==> src/rtl/secded_corrector_pipe.sv <==
// Pipelined extended-Hamming (SEC-DED) decoder with valid/ready handshake and saturating error counters.
// Optional syndrome log ports/logic are built only when SECDED_SYND_LOG_EN is defined.
module secded_corrector_pipe #(
  parameter  int unsigned DATA_W = 32,
  parameter  int unsigned CNT_W  = 16,
  // Smallest P with 2^P >= DATA_W+P+1, resolved for the legal DATA_W range 8..64
  localparam int unsigned P      = (DATA_W <= 11) ? 4 :
                                   (DATA_W <= 26) ? 5 :
                                   (DATA_W <= 57) ? 6 : 7,
  localparam int unsigned CHK_W  = P + 1
) (
  input  logic              clk,
  input  logic              rst_n,
  input  logic              en,
  input  logic              in_valid,
  output logic              in_ready,
  input  logic [DATA_W-1:0] in_data,
  input  logic [CHK_W-1:0]  in_chk,
  output logic              out_valid,
  input  logic              out_ready,
  output logic [DATA_W-1:0] out_data,
  output logic              out_sec,
  output logic              out_ded,
  output logic [CHK_W-1:0]  out_syn,
  input  logic              cnt_clr,
  output logic [CNT_W-1:0]  cnt_sec,
  output logic [CNT_W-1:0]  cnt_ded
`ifdef SECDED_SYND_LOG_EN
  ,
  output logic              log_valid,
  output logic [CHK_W-1:0]  log_syn
`endif
);

  // Codeword position of data bit idx: the idx-th non-power-of-two position starting at 3.
  function automatic int unsigned data_pos(input int unsigned idx);
    int unsigned cnt;
    int unsigned pos;
    cnt = 0;
    pos = 0;
    for (int unsigned q = 3; q < 256; q++) begin
      if ((q & (q - 1)) != 0) begin
        if (cnt == idx) pos = q;
        cnt++;
      end
    end
    return pos;
  endfunction

  function automatic logic [DATA_W-1:0] chk_mask(input int unsigned k);
    logic [DATA_W-1:0] m;
    m = '0;
    for (int unsigned i = 0; i < DATA_W; i++) begin
      m[i] = ((data_pos(i) >> k) & 32'd1) != 32'd0;
    end
    return m;
  endfunction

  localparam logic [CHK_W-1:0] LAST_POS = CHK_W'(DATA_W + P);

  logic a1, a2, fire;

  logic [P-1:0]      syn_c;
  logic              pe_c;

  logic              s1_valid_q;
  logic [DATA_W-1:0] s1_data_q;
  logic [P-1:0]      s1_syn_q;
  logic              s1_pe_q;
  logic              s1_en_q;

  logic [DATA_W-1:0] flip_c;
  logic [DATA_W-1:0] data_d;
  logic              sec_d, ded_d;

  logic              s2_valid_q;
  logic [DATA_W-1:0] s2_data_q;
  logic              s2_sec_q, s2_ded_q;
  logic [CHK_W-1:0]  s2_syn_q;

  logic [CNT_W-1:0]  cnt_sec_q, cnt_sec_d;
  logic [CNT_W-1:0]  cnt_ded_q, cnt_ded_d;

  assign a2       = !s2_valid_q || out_ready;
  assign a1       = !s1_valid_q || a2;
  assign in_ready = a1;
  assign fire     = s2_valid_q && out_ready;

  for (genvar k = 0; k < P; k++) begin : g_syn
    localparam logic [DATA_W-1:0] MASK = chk_mask(k);
    assign syn_c[k] = in_chk[k] ^ (^(in_data & MASK));
  end

  assign pe_c = (^in_data) ^ (^in_chk);

  always_ff @(posedge clk or negedge rst_n) begin
    if (!rst_n) begin
      s1_valid_q <= 1'b0;
      s1_data_q  <= '0;
      s1_syn_q   <= '0;
      s1_pe_q    <= 1'b0;
      s1_en_q    <= 1'b0;
    end else if (a1) begin
      s1_valid_q <= in_valid;
      if (in_valid) begin
        s1_data_q <= in_data;
        s1_syn_q  <= syn_c;
        s1_pe_q   <= pe_c;
        s1_en_q   <= en;
      end
    end
  end

  // Syndromes that are powers of two or zero never match a data position, so flip_c stays clear.
  for (genvar i = 0; i < DATA_W; i++) begin : g_flip
    localparam logic [P-1:0] POS = P'(data_pos(i));
    assign flip_c[i] = (s1_syn_q == POS);
  end

  always_comb begin
    data_d = s1_data_q;
    sec_d  = 1'b0;
    ded_d  = 1'b0;
    if (s1_en_q) begin
      if (s1_pe_q) begin
        if ({1'b0, s1_syn_q} <= LAST_POS) begin
          sec_d  = 1'b1;
          data_d = s1_data_q ^ flip_c;
        end else begin
          ded_d = 1'b1;
        end
      end else if (s1_syn_q != '0) begin
        ded_d = 1'b1;
      end
    end
  end

  always_ff @(posedge clk or negedge rst_n) begin
    if (!rst_n) begin
      s2_valid_q <= 1'b0;
      s2_data_q  <= '0;
      s2_sec_q   <= 1'b0;
      s2_ded_q   <= 1'b0;
      s2_syn_q   <= '0;
    end else if (a2) begin
      s2_valid_q <= s1_valid_q;
      if (s1_valid_q) begin
        s2_data_q <= data_d;
        s2_sec_q  <= sec_d;
        s2_ded_q  <= ded_d;
        s2_syn_q  <= {s1_pe_q, s1_syn_q};
      end
    end
  end

  assign out_valid = s2_valid_q;
  assign out_data  = s2_data_q;
  assign out_sec   = s2_sec_q;
  assign out_ded   = s2_ded_q;
  assign out_syn   = s2_syn_q;

  always_comb begin
    cnt_sec_d = cnt_sec_q;
    cnt_ded_d = cnt_ded_q;
    if (cnt_clr) begin
      cnt_sec_d = '0;
      cnt_ded_d = '0;
    end else if (fire) begin
      if (s2_sec_q && (cnt_sec_q != '1)) cnt_sec_d = cnt_sec_q + 1'b1;
      if (s2_ded_q && (cnt_ded_q != '1)) cnt_ded_d = cnt_ded_q + 1'b1;
    end
  end

  always_ff @(posedge clk or negedge rst_n) begin
    if (!rst_n) begin
      cnt_sec_q <= '0;
      cnt_ded_q <= '0;
    end else begin
      cnt_sec_q <= cnt_sec_d;
      cnt_ded_q <= cnt_ded_d;
    end
  end

  assign cnt_sec = cnt_sec_q;
  assign cnt_ded = cnt_ded_q;

`ifdef SECDED_SYND_LOG_EN
  logic             log_valid_q, log_valid_d;
  logic [CHK_W-1:0] log_syn_q, log_syn_d;

  always_comb begin
    log_valid_d = log_valid_q;
    log_syn_d   = log_syn_q;
    if (cnt_clr) begin
      log_valid_d = 1'b0;
      log_syn_d   = '0;
    end else if (fire && (s2_sec_q || s2_ded_q) && !log_valid_q) begin
      log_valid_d = 1'b1;
      log_syn_d   = s2_syn_q;
    end
  end

  always_ff @(posedge clk or negedge rst_n) begin
    if (!rst_n) begin
      log_valid_q <= 1'b0;
      log_syn_q   <= '0;
    end else begin
      log_valid_q <= log_valid_d;
      log_syn_q   <= log_syn_d;
    end
  end

  assign log_valid = log_valid_q;
  assign log_syn   = log_syn_q;
`endif

endmodule

==> config.mk <==
export PLATFORM = ihp-sg13g2
export DESIGN_NAME = secded_corrector_pipe
export DESIGN_NICKNAME = d
export VERILOG_FILES = /design/src/rtl/secded_corrector_pipe.sv
export SDC_FILE = /design/constraint.sdc
export NUM_CORES = 1
export LEC_CHECK = 0
export BUFFER_PORTS_ARGS = -buffer_cell sg13g2_buf_4
export CAP_MARGIN = 10
export CORE_AREA = 20 20 132 190
export DETAILED_ROUTE_END_ITERATION = 6
export DIE_AREA = 0 0 152 210
export GPL_TIMING_DRIVEN = 0
export PLACE_DENSITY = 0.83
export SLEW_MARGIN = 10
export SYNTH_ARGS = -nofsm -noshare
export SYNTH_HDL_FRONTEND = slang
export SYNTH_SLANG_ARGS = --single-unit
==> constraint.sdc <==
create_clock -name clk -period 1.9 [get_ports clk]
set_input_delay 0 -clock clk [delete_from_list [all_inputs] [get_ports clk]]
set_output_delay 0 -clock clk [all_outputs]
set_load 0.01 [all_outputs]
Word level (Yosys, flattened, before mapping). Index checks and enable logic that the tools add are counted.

Bits of input ports: 45. Word-level logic and storage cells: 96. Flip-flop bits (word level): 115.

Bitwise gates (word level): 8. Reduce and logical (&&, ||, !) cells: 23. Mux-type cells: 16. $lt $le $gt $ge: 1. Eq/ne operators: 34. Add/sub/neg operators: 2.

Operators by type and width (count): $reduce_xor 32->1 (7); $mux 16 (6); $mux 32 (3); $eq 6x5->1 const B (15); $eq 6x4->1 const B (7); $eq 6x6->1 const B (6); $add 16x1->16 const B (2); $ne 16x16->1 const B (2); $xor 32x32->32 (1); $eq 6x3->1 const B (3); $reduce_and 2->1 (4); $mux 1 (7); $reduce_xor 7->1 (1); $xor 1x1->1 (7); $eq 6x2->1 const B (1); $le 6x6->1 const B (1); $reduce_bool 2->1 (3); $reduce_bool 6->1 (1); $logic_and 1x1->1 (3); $logic_not 1->1 (2); $logic_or 1x1->1 (2).

Logic depth before layout (Yosys ltp). Gate-level depths: netlist (run 1).

Depth after elaboration: 5. Mapped depth: 8.

Least setup slack after synthesis (run 1). Ideal clock, no wire load.

Path kind: register to register. From: reg cnt_sec_q[4], in the netlist cnt_sec[4]. To: reg cnt_sec_q[11], in the netlist cnt_sec[11]. Setup slack: 0.723 ns. Arrival: 1.055 ns. Path buffers: 0. Period minus slack after synthesis: 1.177 ns. Cell stages (with the launch flop): 8. Setup time: 0.122 ns. Path through: dfrbpq_1 > nand4_1 > nor3_2 > nand2_2 > nor2_2 > nand4_1 > xor2_1 > nor2_1.

Longest elaborated chain between the ends: 4. Elaborated cells between the ends (all ways): 8.

Ends and longest elaborated chain: start, declared (line 81) `logic [CNT_W-1:0] cnt_sec_q, cnt_sec_d;`; start signal, assigned (line 179) `cnt_sec_q <= cnt_sec_d;`; $add 16x1->16 or $ne 16x16->1 (tied branches) (line 169) `if (s2_sec_q && (cnt_sec_q != '1)) cnt_sec_d = cnt_sec_q + 1'b1;`; $mux 16 or $logic_and 1x1->1 (tied branches) (line 169); $mux 16 or $reduce_bool 2->1 (tied branches); $mux 16 or $reduce_and 2->1 (tied branches).

Parallel ways exist; a longest one is shown, timed or not. The select of a mux whose other input is x is not followed. A chain may end at the register's enable or synchronous reset.

Worst setup path after layout (run 1).
From: reg s2_valid_q, in the netlist out_valid. To: reg s2_data_q[22], in the netlist out_data[22].

Longest elaborated chain between the ends: 3.

Ends and longest elaborated chain: start, declared (line 76) `logic s2_valid_q;`; start signal, assigned (line 146) `s2_valid_q <= s1_valid_q;`; $logic_not 1->1 (line 84) `assign a2 = !s2_valid_q || out_ready;`; $logic_or 1x1->1 (line 84); $reduce_and 2->1 (no line); end signal, assigned (line 148) `s2_data_q <= data_d;`; end, declared (line 77) `logic [DATA_W-1:0] s2_data_q;`.

Every way passes these cells.

==> results.cfg, run 1 <==
[yosys]
ys_ff_latch = 115
synthTopCellsByArea = dfrbpq_1 53%, xnor2_1 14%, mux2_1 6.7%
ys_seq_area_share_pct = 53.18
synth_top_cell_by_area = dfrbpq_1
synth_common_cells = 115 x dfrbpq_1, 99 x xnor2_1, 62 x nand2_1, 51 x nor2_1, 45 x o21ai_1
synth_cell_types = 29
synth_most_common_cell = dfrbpq_1
postSynthCellCount = 563
synth.net_count = 608
avgSynthCellArea_um2 = 18.82
yosysWarnings = 1
syn_area_um2 = 10590
ys.flop_type = dfrbpq_1
netlist.area_leader.share_pct = 53.18

[route]
wl_metal4_um = 2046
drt_pass1_iterations = 4
wl_metal2_um = 13600
drtIter0Drc = 320
dr_wl_metal3_um = 9485
wire_per_inst_um = 30.73
drt_wl_total_um = 25200
vias_per_cell = 6.163
drc = 0
ant_nets = 0
route.vias.total = 5054

[timing]
tns_ns = 0
slew_viol_final = 0
max_slew_margin_pct = 86.56
period_share_pct = 81.86
fin_skew_ns = 0.02010
setup_viol = 0
max_freq_mhz = 643.0
min_period_ns = 1.555
drv_fanout = 1
rsz0062_at_grt = false
hold_viol = 0
worstMarginPinSlew_ns = 0.3369

[power_and_ir_drop]
power_frac_comb_pct = 17.4
pwr-share-clk_pct = 38.5
p_per_area_nw_per_um2 = 610.5
p_sw_share_pct = 21.44
power_mw = 9.021
vdd_drop_max_mv = 11.19
power.internal_mw = 7.086
p_leak_nw = 400.0
seq_power_share_pct = 44.1
switching_power_mw = 1.934

[grt]
grt_pass1_vias = 4959
use_metal4_pct = 1.200
metal3_usage_pct = 13.83
grt_overflow = 0
grt_usage_pct = 10.81
antenna_found_initial = 0
use_metal2_pct = 30.39
grt_pass1_wl_um = 37970
grt_start_max_net_pins = 17
busiest_layer = Metal2

[cts]
cts_buffers = 49
insertion_delay_ns = 0.38
cts_root_buffer = buf_8
cts.path.max_buffers = 3
cts_tree = done
cts_sinks = 115
h-tree-depth = 5
clk_pin_slew_ns = 0.02

[die]
core_um2 = 18600
start_util_pct = 56.95
die_h_um = 210
rows = 44
die_w_um = 152
io_pins = 120
tap_cells = 0
die_area_um2 = 31920

[finish]
fillCellCount = 624
nNetsFinal = 854
layout-drive-gt1-share_pct = 22.07
num_antenna_cells = 0
syn2layout_area_growth_pct = 39.48
final_cells = 820

[critical_path]
arrival_ns = 1.79
ff2ff_path_depth = 9
crit_path_end_kind = register
startpoint = out_valid
worstSetupPathType = register to register
crit_path_start_kind = register
r2r_start = out_valid
r2r_slack_ns = 0.34
crit_fanout = 8
crit_required_ns = 2.13

[run_status]
violations = max-fanout violations
status = complete, but fails checks

[placed_design]
port_buffers = 118
place.detailed.hpwl_um = 18360
place_inst = 721
gp_congestion = 0.5824

[run]
maxCapViolations = 0

[min_path]
hold_start = in_chk[4]
hold-path-cell-count = 5
hold_path.class = input port to register
cell usage in the layout, fill, tap and decap left out, drive strengths merged:
master and n:
dfrbpq 115, and3 2, buf 238, nor2b 7, nor3 18, xor2 28, nand2 63, and2 2
o21ai 45, nand3b 4, xnor2 99, nor2 52, a21oi 7, and4 1, dlygate4sd3 37, nand3 19
mux2 40, nor4 5, nand4 11, inv 20, nand2b 7
worst max-delay path: stages (launching register included):
cell and delay, ns:
dfrbpq_1 0.22, nand2b_1 0.13, nand2_1 0.07, buf_1 0.11, buf_2 0.12, buf_1 0.23, buf_1 0.16, buf_1 0.18
nand2_1 0.13, o21ai_1 0.05
through the flow:
step	instance area (µm²)	worst slack (ns)	util (%)	hold slack, ns
finish	14780	0.3447	79.44	0.07446
global route	14780	0.1894	79.44	0.04878
CTS	14780	0.3441	79.44	0.07125
detailed placement	12600	0.3721	67.72	0.1675
global placement	12310	0.5401	66.16	0.1686
floorplan	10590	0.7226	-	0.09078
power groups by stage:
stage / Combinational (mW) / Clock, mW / Sequential, mW
floorplan: 0.788 / 0 / 3.98
global placement: 1.40 / 0 / 3.98
detailed placement: 1.48 / 0 / 4.00
CTS: 1.56 / 3.48 / 3.98
global route: 1.69 / 3.63 / 4.01
finish: 1.57 / 3.47 / 3.98
sequential cells by signal, indices dropped and copies added (netlist names):
name        flops
out_data       32
s1_data_q      32
cnt_ded        16
cnt_sec        16
out_syn         7
s1_syn_q        6
out_ded         1
out_sec         1
out_valid       1
s1_en_q         1
s1_pe_q         1
s1_valid_q      1
what timing repair did:
item,in CTS,in global routing
resized for setup,0,0
endpoints found under the hold margin,46,0
setup endpoints to repair,0,0
setup buffers,0,0
hold buffers,37,0
logic make-up after synthesis:
group | share of synthesized area, %
muxes | 6.868
buffers and inverters | 2.757
AOI/OAI and AO/OA | 4.504
xor gates and xnor gates | 17.40
DFF | 53.18
and+or+nand+nor | 15.29
layer usage:
metal | vias up | part of all wire [%]
Metal2 | 2308 | 54
Metal3 | 254 | 38
Metal5 | - | 0.25
Metal1 | 2481 | -
Metal4 | 11 | 8.1
final timing paths:
path                                  to
max                         out_data[22]
min                          s1_syn_q[4]
max reg2reg                 out_data[22]
min reg2reg                 out_data[16]
max in group asynchronous  s1_data_q[21]
min in group asynchronous     cnt_sec[6]
final cells by class:
cell class	instances	area [µm²]	area share, %
flip-flops and latches	115	5634	38.13
multi-input cells	410	4668	31.59
repair buffers	195	2607	17.64
clock buffers	49	1504	10.18
plain buffers	31	254.0	1.719
clock inverters	13	70.76	0.4789
inverters	7	38.10	0.2579
Power figures use the tool's default switching activity.
==> run 2: changes to the inputs <==
--- a/config.mk
+++ b/config.mk
@@ -7,11 +7,11 @@
 export LEC_CHECK = 0
 export BUFFER_PORTS_ARGS = -buffer_cell sg13g2_buf_4
 export CAP_MARGIN = 10
-export CORE_AREA = 20 20 132 190
+export CORE_AREA = 20 20 139 201
 export DETAILED_ROUTE_END_ITERATION = 6
-export DIE_AREA = 0 0 152 210
+export DIE_AREA = 0 0 159 221
 export GPL_TIMING_DRIVEN = 0
-export PLACE_DENSITY = 0.83
+export PLACE_DENSITY = 0.78
 export SLEW_MARGIN = 10
 export SYNTH_ARGS = -nofsm -noshare
 export SYNTH_HDL_FRONTEND = slang
==> constraint.sdc (replaced) <==
create_clock -name clk -period 1.4 [get_ports clk]
set_input_delay 0 -clock clk [delete_from_list [all_inputs] [get_ports clk]]
set_output_delay 0 -clock clk [all_outputs]
set_load 0.01 [all_outputs]
==> results.cfg, run 2 (synthesized netlist as in run 1, its figures left out) <==
[critical_path]
r2r_end = out_data[22]
crit_fanout = 8
arrival_ns = 1.59
r2r_start = s1_syn_q[3]
ff2ff_path_depth = 8
crit_required_ns = 1.64
crit_path_start_kind = register
worstSetupPathType = register to register
r2r_slack_ns = 0.05
cpPeakStageDelay_ns = 0.21
crit_family = buffers and inverters
crit_path_end_kind = register
path_buf_inv = 4
cp_common_cell = buf_1
worstPathCellList = buf_1 > buf_1 > buf_1 > nand3_1 > buf_4 > nor3_2 > xnor2_1 > o21ai_1
crit_slowest_cell = buf_1

[timing]
hold_viol = 0
min_period_ns = 1.347
drv_fanout = 1
max_slew_margin_pct = 90.15
max_freq_mhz = 742.2
worstMarginPinSlew_ns = 0.2470
setup_viol = 0
fin_skew_ns = 0.005777
period_share_pct = 96.24
slew_viol_final = 0

[route]
wl_metal2_um = 14140
dr_wl_metal3_um = 9414
drt_pass1_iterations = 4
drc = 0
drt_wl_total_um = 25200
wire_per_inst_um = 30.32
wl_metal4_um = 1629
route.vias.total = 5060
drtIter0Drc = 310
ant_nets = 0
vias_per_cell = 6.089

[die]
core_um2 = 21060
rows = 47
start_util_pct = 50.30
tap_cells = 0
io_pins = 120
die_h_um = 221
die_w_um = 159
die_area_um2 = 35140

[cts]
cts_buffers = 49
h-tree-depth = 5
cts_tree = done
clk_pin_slew_ns = 0.02
cts.path.max_buffers = 3
insertion_delay_ns = 0.36
cts_sinks = 115
cts_root_buffer = buf_8

[finish]
fin_util_pct = 71.01
regArea_um2 = 5639
final_cell_mix = 124 x buf_4, 112 x dfrbpq_1, 99 x xnor2_1
final_common_cell = buf_4
fillCellCount = 866
syn2layout_area_growth_pct = 41.19
num_antenna_cells = 0
nNetsFinal = 865
layout-drive-gt1-share_pct = 24.43
multi_input_area_um2 = 4714

[grt]
grt_pass1_vias = 5067
antenna_found_initial = 0
grt_overflow = 0
grt_usage_pct = 9.766
grt_start_max_net_pins = 17
grt_pass1_wl_um = 37590

[run_status]
violations = max-fanout violations
status = complete, but fails checks

[placed_design]
place.detailed.hpwl_um = 18860
gp_congestion = 0.5680
port_buffers = 118

[min_path]
min_to = s1_syn_q[4]
hold_start = in_chk[4]
hold_path.class = input port to register
hold-path-cell-count = 5

[power_and_ir_drop]
p_per_area_nw_per_um2 = 822.4
vdd_drop_max_mv = 14.65
power_mw = 12.30
p_leak_nw = 532.1

[run]
maxCapViolations = 0
==> run 2: cell count changes in the layout (fill, tap and decap cells not counted), moves of 2 or more <==
cell	change
nor3_2	+2
buf_2	+8
dfrbpq_1	-3
buf_4	+5
buf_1	-2
nor3_1	-2
nor4_1	-2
nor4_2	+2
dfrbpq_2	+3
==> run 2: how the worst max path moves through the flow <==
stage	from	to	slack, ns	cells past startpoint
2_1_floorplan	cnt_sec[4]	cnt_sec[11]	0.22	7
3_5_place_dp	out_valid	s1_data_q[16]	-0.12	7
4_1_cts	s1_syn_q[1]	out_ded	0.004	8
5_1_grt	s1_syn_q[3]	out_data[24]	-0.03	8
6_report	s1_syn_q[3]	out_data[22]	0.05	8
3_3_place_gp	cnt_ded[9]	cnt_ded[6]	0.06	6
==> run 2: where the power goes <==
group / internal, mW / switching (mW)
Sequential: 5.16 / 0.228
Combinational: 1.07 / 1.10
Clock: 3.41 / 1.34
Total: 9.64 / 2.66
==> run 2: through the flow <==
stage / hold WS [ns] / setup TNS, ns / worst slack (ns) / std cells / instance area [µm²]
3_5_place_dp: 0.1713 / -2.212 / -0.1234 / 721 / 12600
5_1_grt: 0.08043 / -0.07985 / -0.02944 / 831 / 14960
3_3_place_gp: 0.1755 / 0 / 0.06472 / 681 / 12310
2_1_floorplan: 0.09078 / 0 / 0.2226 / 563 / 10590
6_report: 0.06553 / 0 / 0.05261 / 831 / 14960
4_1_cts: 0.05136 / 0 / 0.004254 / 822 / 14820
==> run 2: cell type report <==
| type | instances | share of cell area, % |
|---|---|---|
| Timing Repair Buffer | 206 | 18.30 |
| Clock inverter | 13 | 0.4731 |
| Buffer | 31 | 1.698 |
| Inverter | 7 | 0.2547 |
| Clock buffer | 49 | 10.06 |
| Multi-Input combinational cell | 410 | 31.51 |
| Sequential cell | 115 | 37.70 |
==> run 2: worst register-to-register path: cells and delay by family, from the launching register on <==
family,cells,stage delay [ns]
xor gates and xnor gates,1,0.12
AOI/OAI and AO/OA,1,0.06
and+or+nand+nor,2,0.25
DFF,1,0.17
buffers and inverters,4,0.62
==> run 2: per-layer routing <==
| layer | global-route usage (%) | up-vias | share of wire, % |
|---|---|---|---|
| Metal1 | - | 2494 | - |
| Metal2 | 27.82 | 2378 | 56 |
| Metal3 | 12.53 | 184 | 37 |
| Metal4 | 0.8796 | 4 | 6.5 |
| Metal5 | 0 | - | 0.048 |
==> run 2: repair_timing <==
action	CTS	global route
resized for setup	7	15
setup buffers	2	9
hold buffers	37	0
hold endpoints to repair	48	0
pin swaps	2	8
endpoints found under the setup margin	49	47
==> run 3: changes to the inputs <==
==> config.mk (replaced) <==
export PLATFORM = ihp-sg13g2
export DESIGN_NAME = secded_corrector_pipe
export DESIGN_NICKNAME = d
export VERILOG_FILES = /design/src/rtl/secded_corrector_pipe.sv
export SDC_FILE = /design/constraint.sdc
export NUM_CORES = 1
export LEC_CHECK = 0
export CAP_MARGIN = 10
export CORE_AREA = 20 20 134 193
export DETAILED_ROUTE_END_ITERATION = 6
export DIE_AREA = 0 0 154 213
export DONT_BUFFER_PORTS = 1
export GPL_TIMING_DRIVEN = 0
export PLACE_DENSITY = 0.76
export SLEW_MARGIN = 10
export SYNTH_ARGS = -nofsm -noshare
export SYNTH_HDL_FRONTEND = slang
export SYNTH_SLANG_ARGS = --single-unit
==> results.cfg, run 3 (synthesized netlist as in run 1, its figures left out) <==
[route]
vias_per_cell = 6.466
wire_per_inst_um = 32.38
drtIter0Drc = 228
drt_wl_total_um = 22570
drc = 0
drt_pass1_iterations = 4
route.vias.total = 4507
ant_nets = 0

[timing]
rsz0062_at_grt = true
fin_skew_ns = 0.01340
drv_fanout = 1
setup_viol = 0
whs_ns = -0.2520
max_slew_margin_pct = 89.71
worstMarginPinSlew_ns = 0.2579
min_period_ns = 1.337
max_freq_mhz = 747.7
hold_viol = 115
tns_ns = 0
slew_viol_final = 0
period_share_pct = 95.54
setup_slack_ns = 0.06250

[finish]
nNetsFinal = 731
final_cell_mix = 108 x dfrbpq_1, 99 x xnor2_1, 59 x nand2_1
final_common_cell = dfrbpq_1
syn2layout_area_growth_pct = 24.15
layout-drive-gt1-share_pct = 13.77
num_antenna_cells = 0

[cts]
cts.path.max_buffers = 3
ctsHoldBuffers = 38
cts_root_buffer = buf_8
insertion_delay_ns = 0.37
cts_buffers = 49
clk_pin_slew_ns = 0.02
cts_tree = done
cts_sinks = 115
h-tree-depth = 5

[min_path]
hold_path.class = input port to asynchronous set/reset pin

[critical_path]
crit_fanout = 5
r2r_slack_ns = 0.06
crit_path_end_kind = register
ff2ff_path_depth = 7
worstSetupPathType = register to register
arrival_ns = 1.58
crit_required_ns = 1.64
r2r_end = cnt_sec[11]
crit_path_start_kind = register
r2r_start = cnt_sec[5]

[die]
die_h_um = 213
rows = 45
io_pins = 120
die_area_um2 = 32800
start_util_pct = 54.75
core_um2 = 19350
die_w_um = 154
tap_cells = 0

[power_and_ir_drop]
vdd_drop_max_mv = 11.34
p_leak_nw = 506.9
power_mw = 11.75
p_per_area_nw_per_um2 = 893.0

[run_status]
violations = negative hold slack, max-fanout violations
status = complete, but fails checks

[grt]
grt_usage_pct = 9.431
grt_start_max_net_pins = 116
antenna_found_initial = 0
grt_overflow = 0
grt_pass1_wl_um = 33600
grt_pass1_vias = 4406

[placed_design]
port_buffers = 0
pre_cts_ws_ns = -0.2649
gp_congestion = 0.5709
place.detailed.hpwl_um = 16370

[run]
maxCapViolations = 0
==> run 3: per-layer routing <==
metal	wire (µm)	vias to the layer above	global-route usage, %
Metal4	1259	9	0.4912
Metal1	-	2226	-
Metal5	128	-	0
Metal2	12640	2116	26.64
Metal3	8543	156	12.44
==> run 3: how the worst max path moves through the flow <==
stage          startpoint            end  slack (ns)  cells after the start
2_1_floorplan  cnt_sec[4]    cnt_sec[11]        0.22                      7
4_1_cts        cnt_sec[3]    cnt_sec[11]      0.0007                      7
6_report       cnt_sec[5]    cnt_sec[11]        0.06                      7
5_1_grt        cnt_ded[0]    cnt_ded[10]       -0.06                      7
3_5_place_dp    out_valid  s1_data_q[16]       -0.26                      7
3_3_place_gp   cnt_ded[9]     cnt_ded[3]       -0.16                      6
==> run 3: area by class of cell <==
type                    count  area (µm²)
repair buffers             73       929.0
fillers                   834        6198
plain buffers              30       255.8
inverters                   7       38.10
flip-flops and latches    115        5646
clock buffers              49        1504
clock inverters            13       70.76
multi-input cells         410        4708
==> run 3: what timing repair did <==
action	4_1_cts	5_1_grt
hold endpoints to repair	173	115
resized for setup	13	22
setup buffers	5	10
pin swaps	6	8
setup endpoints to repair	57	64
==> run 3: metrics by stage <==
| stage | util, % | std cells | cell area, µm² |
|---|---|---|---|
| after detailed placement | 55.50 | 583 | 10740 |
| final | 67.97 | 697 | 13150 |
| after global placement | 54.75 | 563 | 10590 |
| after global routing | 67.97 | 697 | 13150 |
| after floorplan | - | 563 | 10590 |
| after CTS | 67.30 | 688 | 13020 |
==> run 3: worst max-delay path, cell delays in order, from the launching register on <==
cell and delay [ns]:
dfrbpq_1 0.24, nand4_1 0.21, nor3_2 0.14, nand2_2 0.11, nor2_2 0.14, nand4_1 0.18, xor2_1 0.14, nor2_1 0.06
==> run 3: where the power goes <==
| part | switching (mW) | internal [mW] |
|---|---|---|
| logic | 0.789 | 0.717 |
| registers | 0.354 | 5.16 |
| clock network | 1.31 | 3.41 |
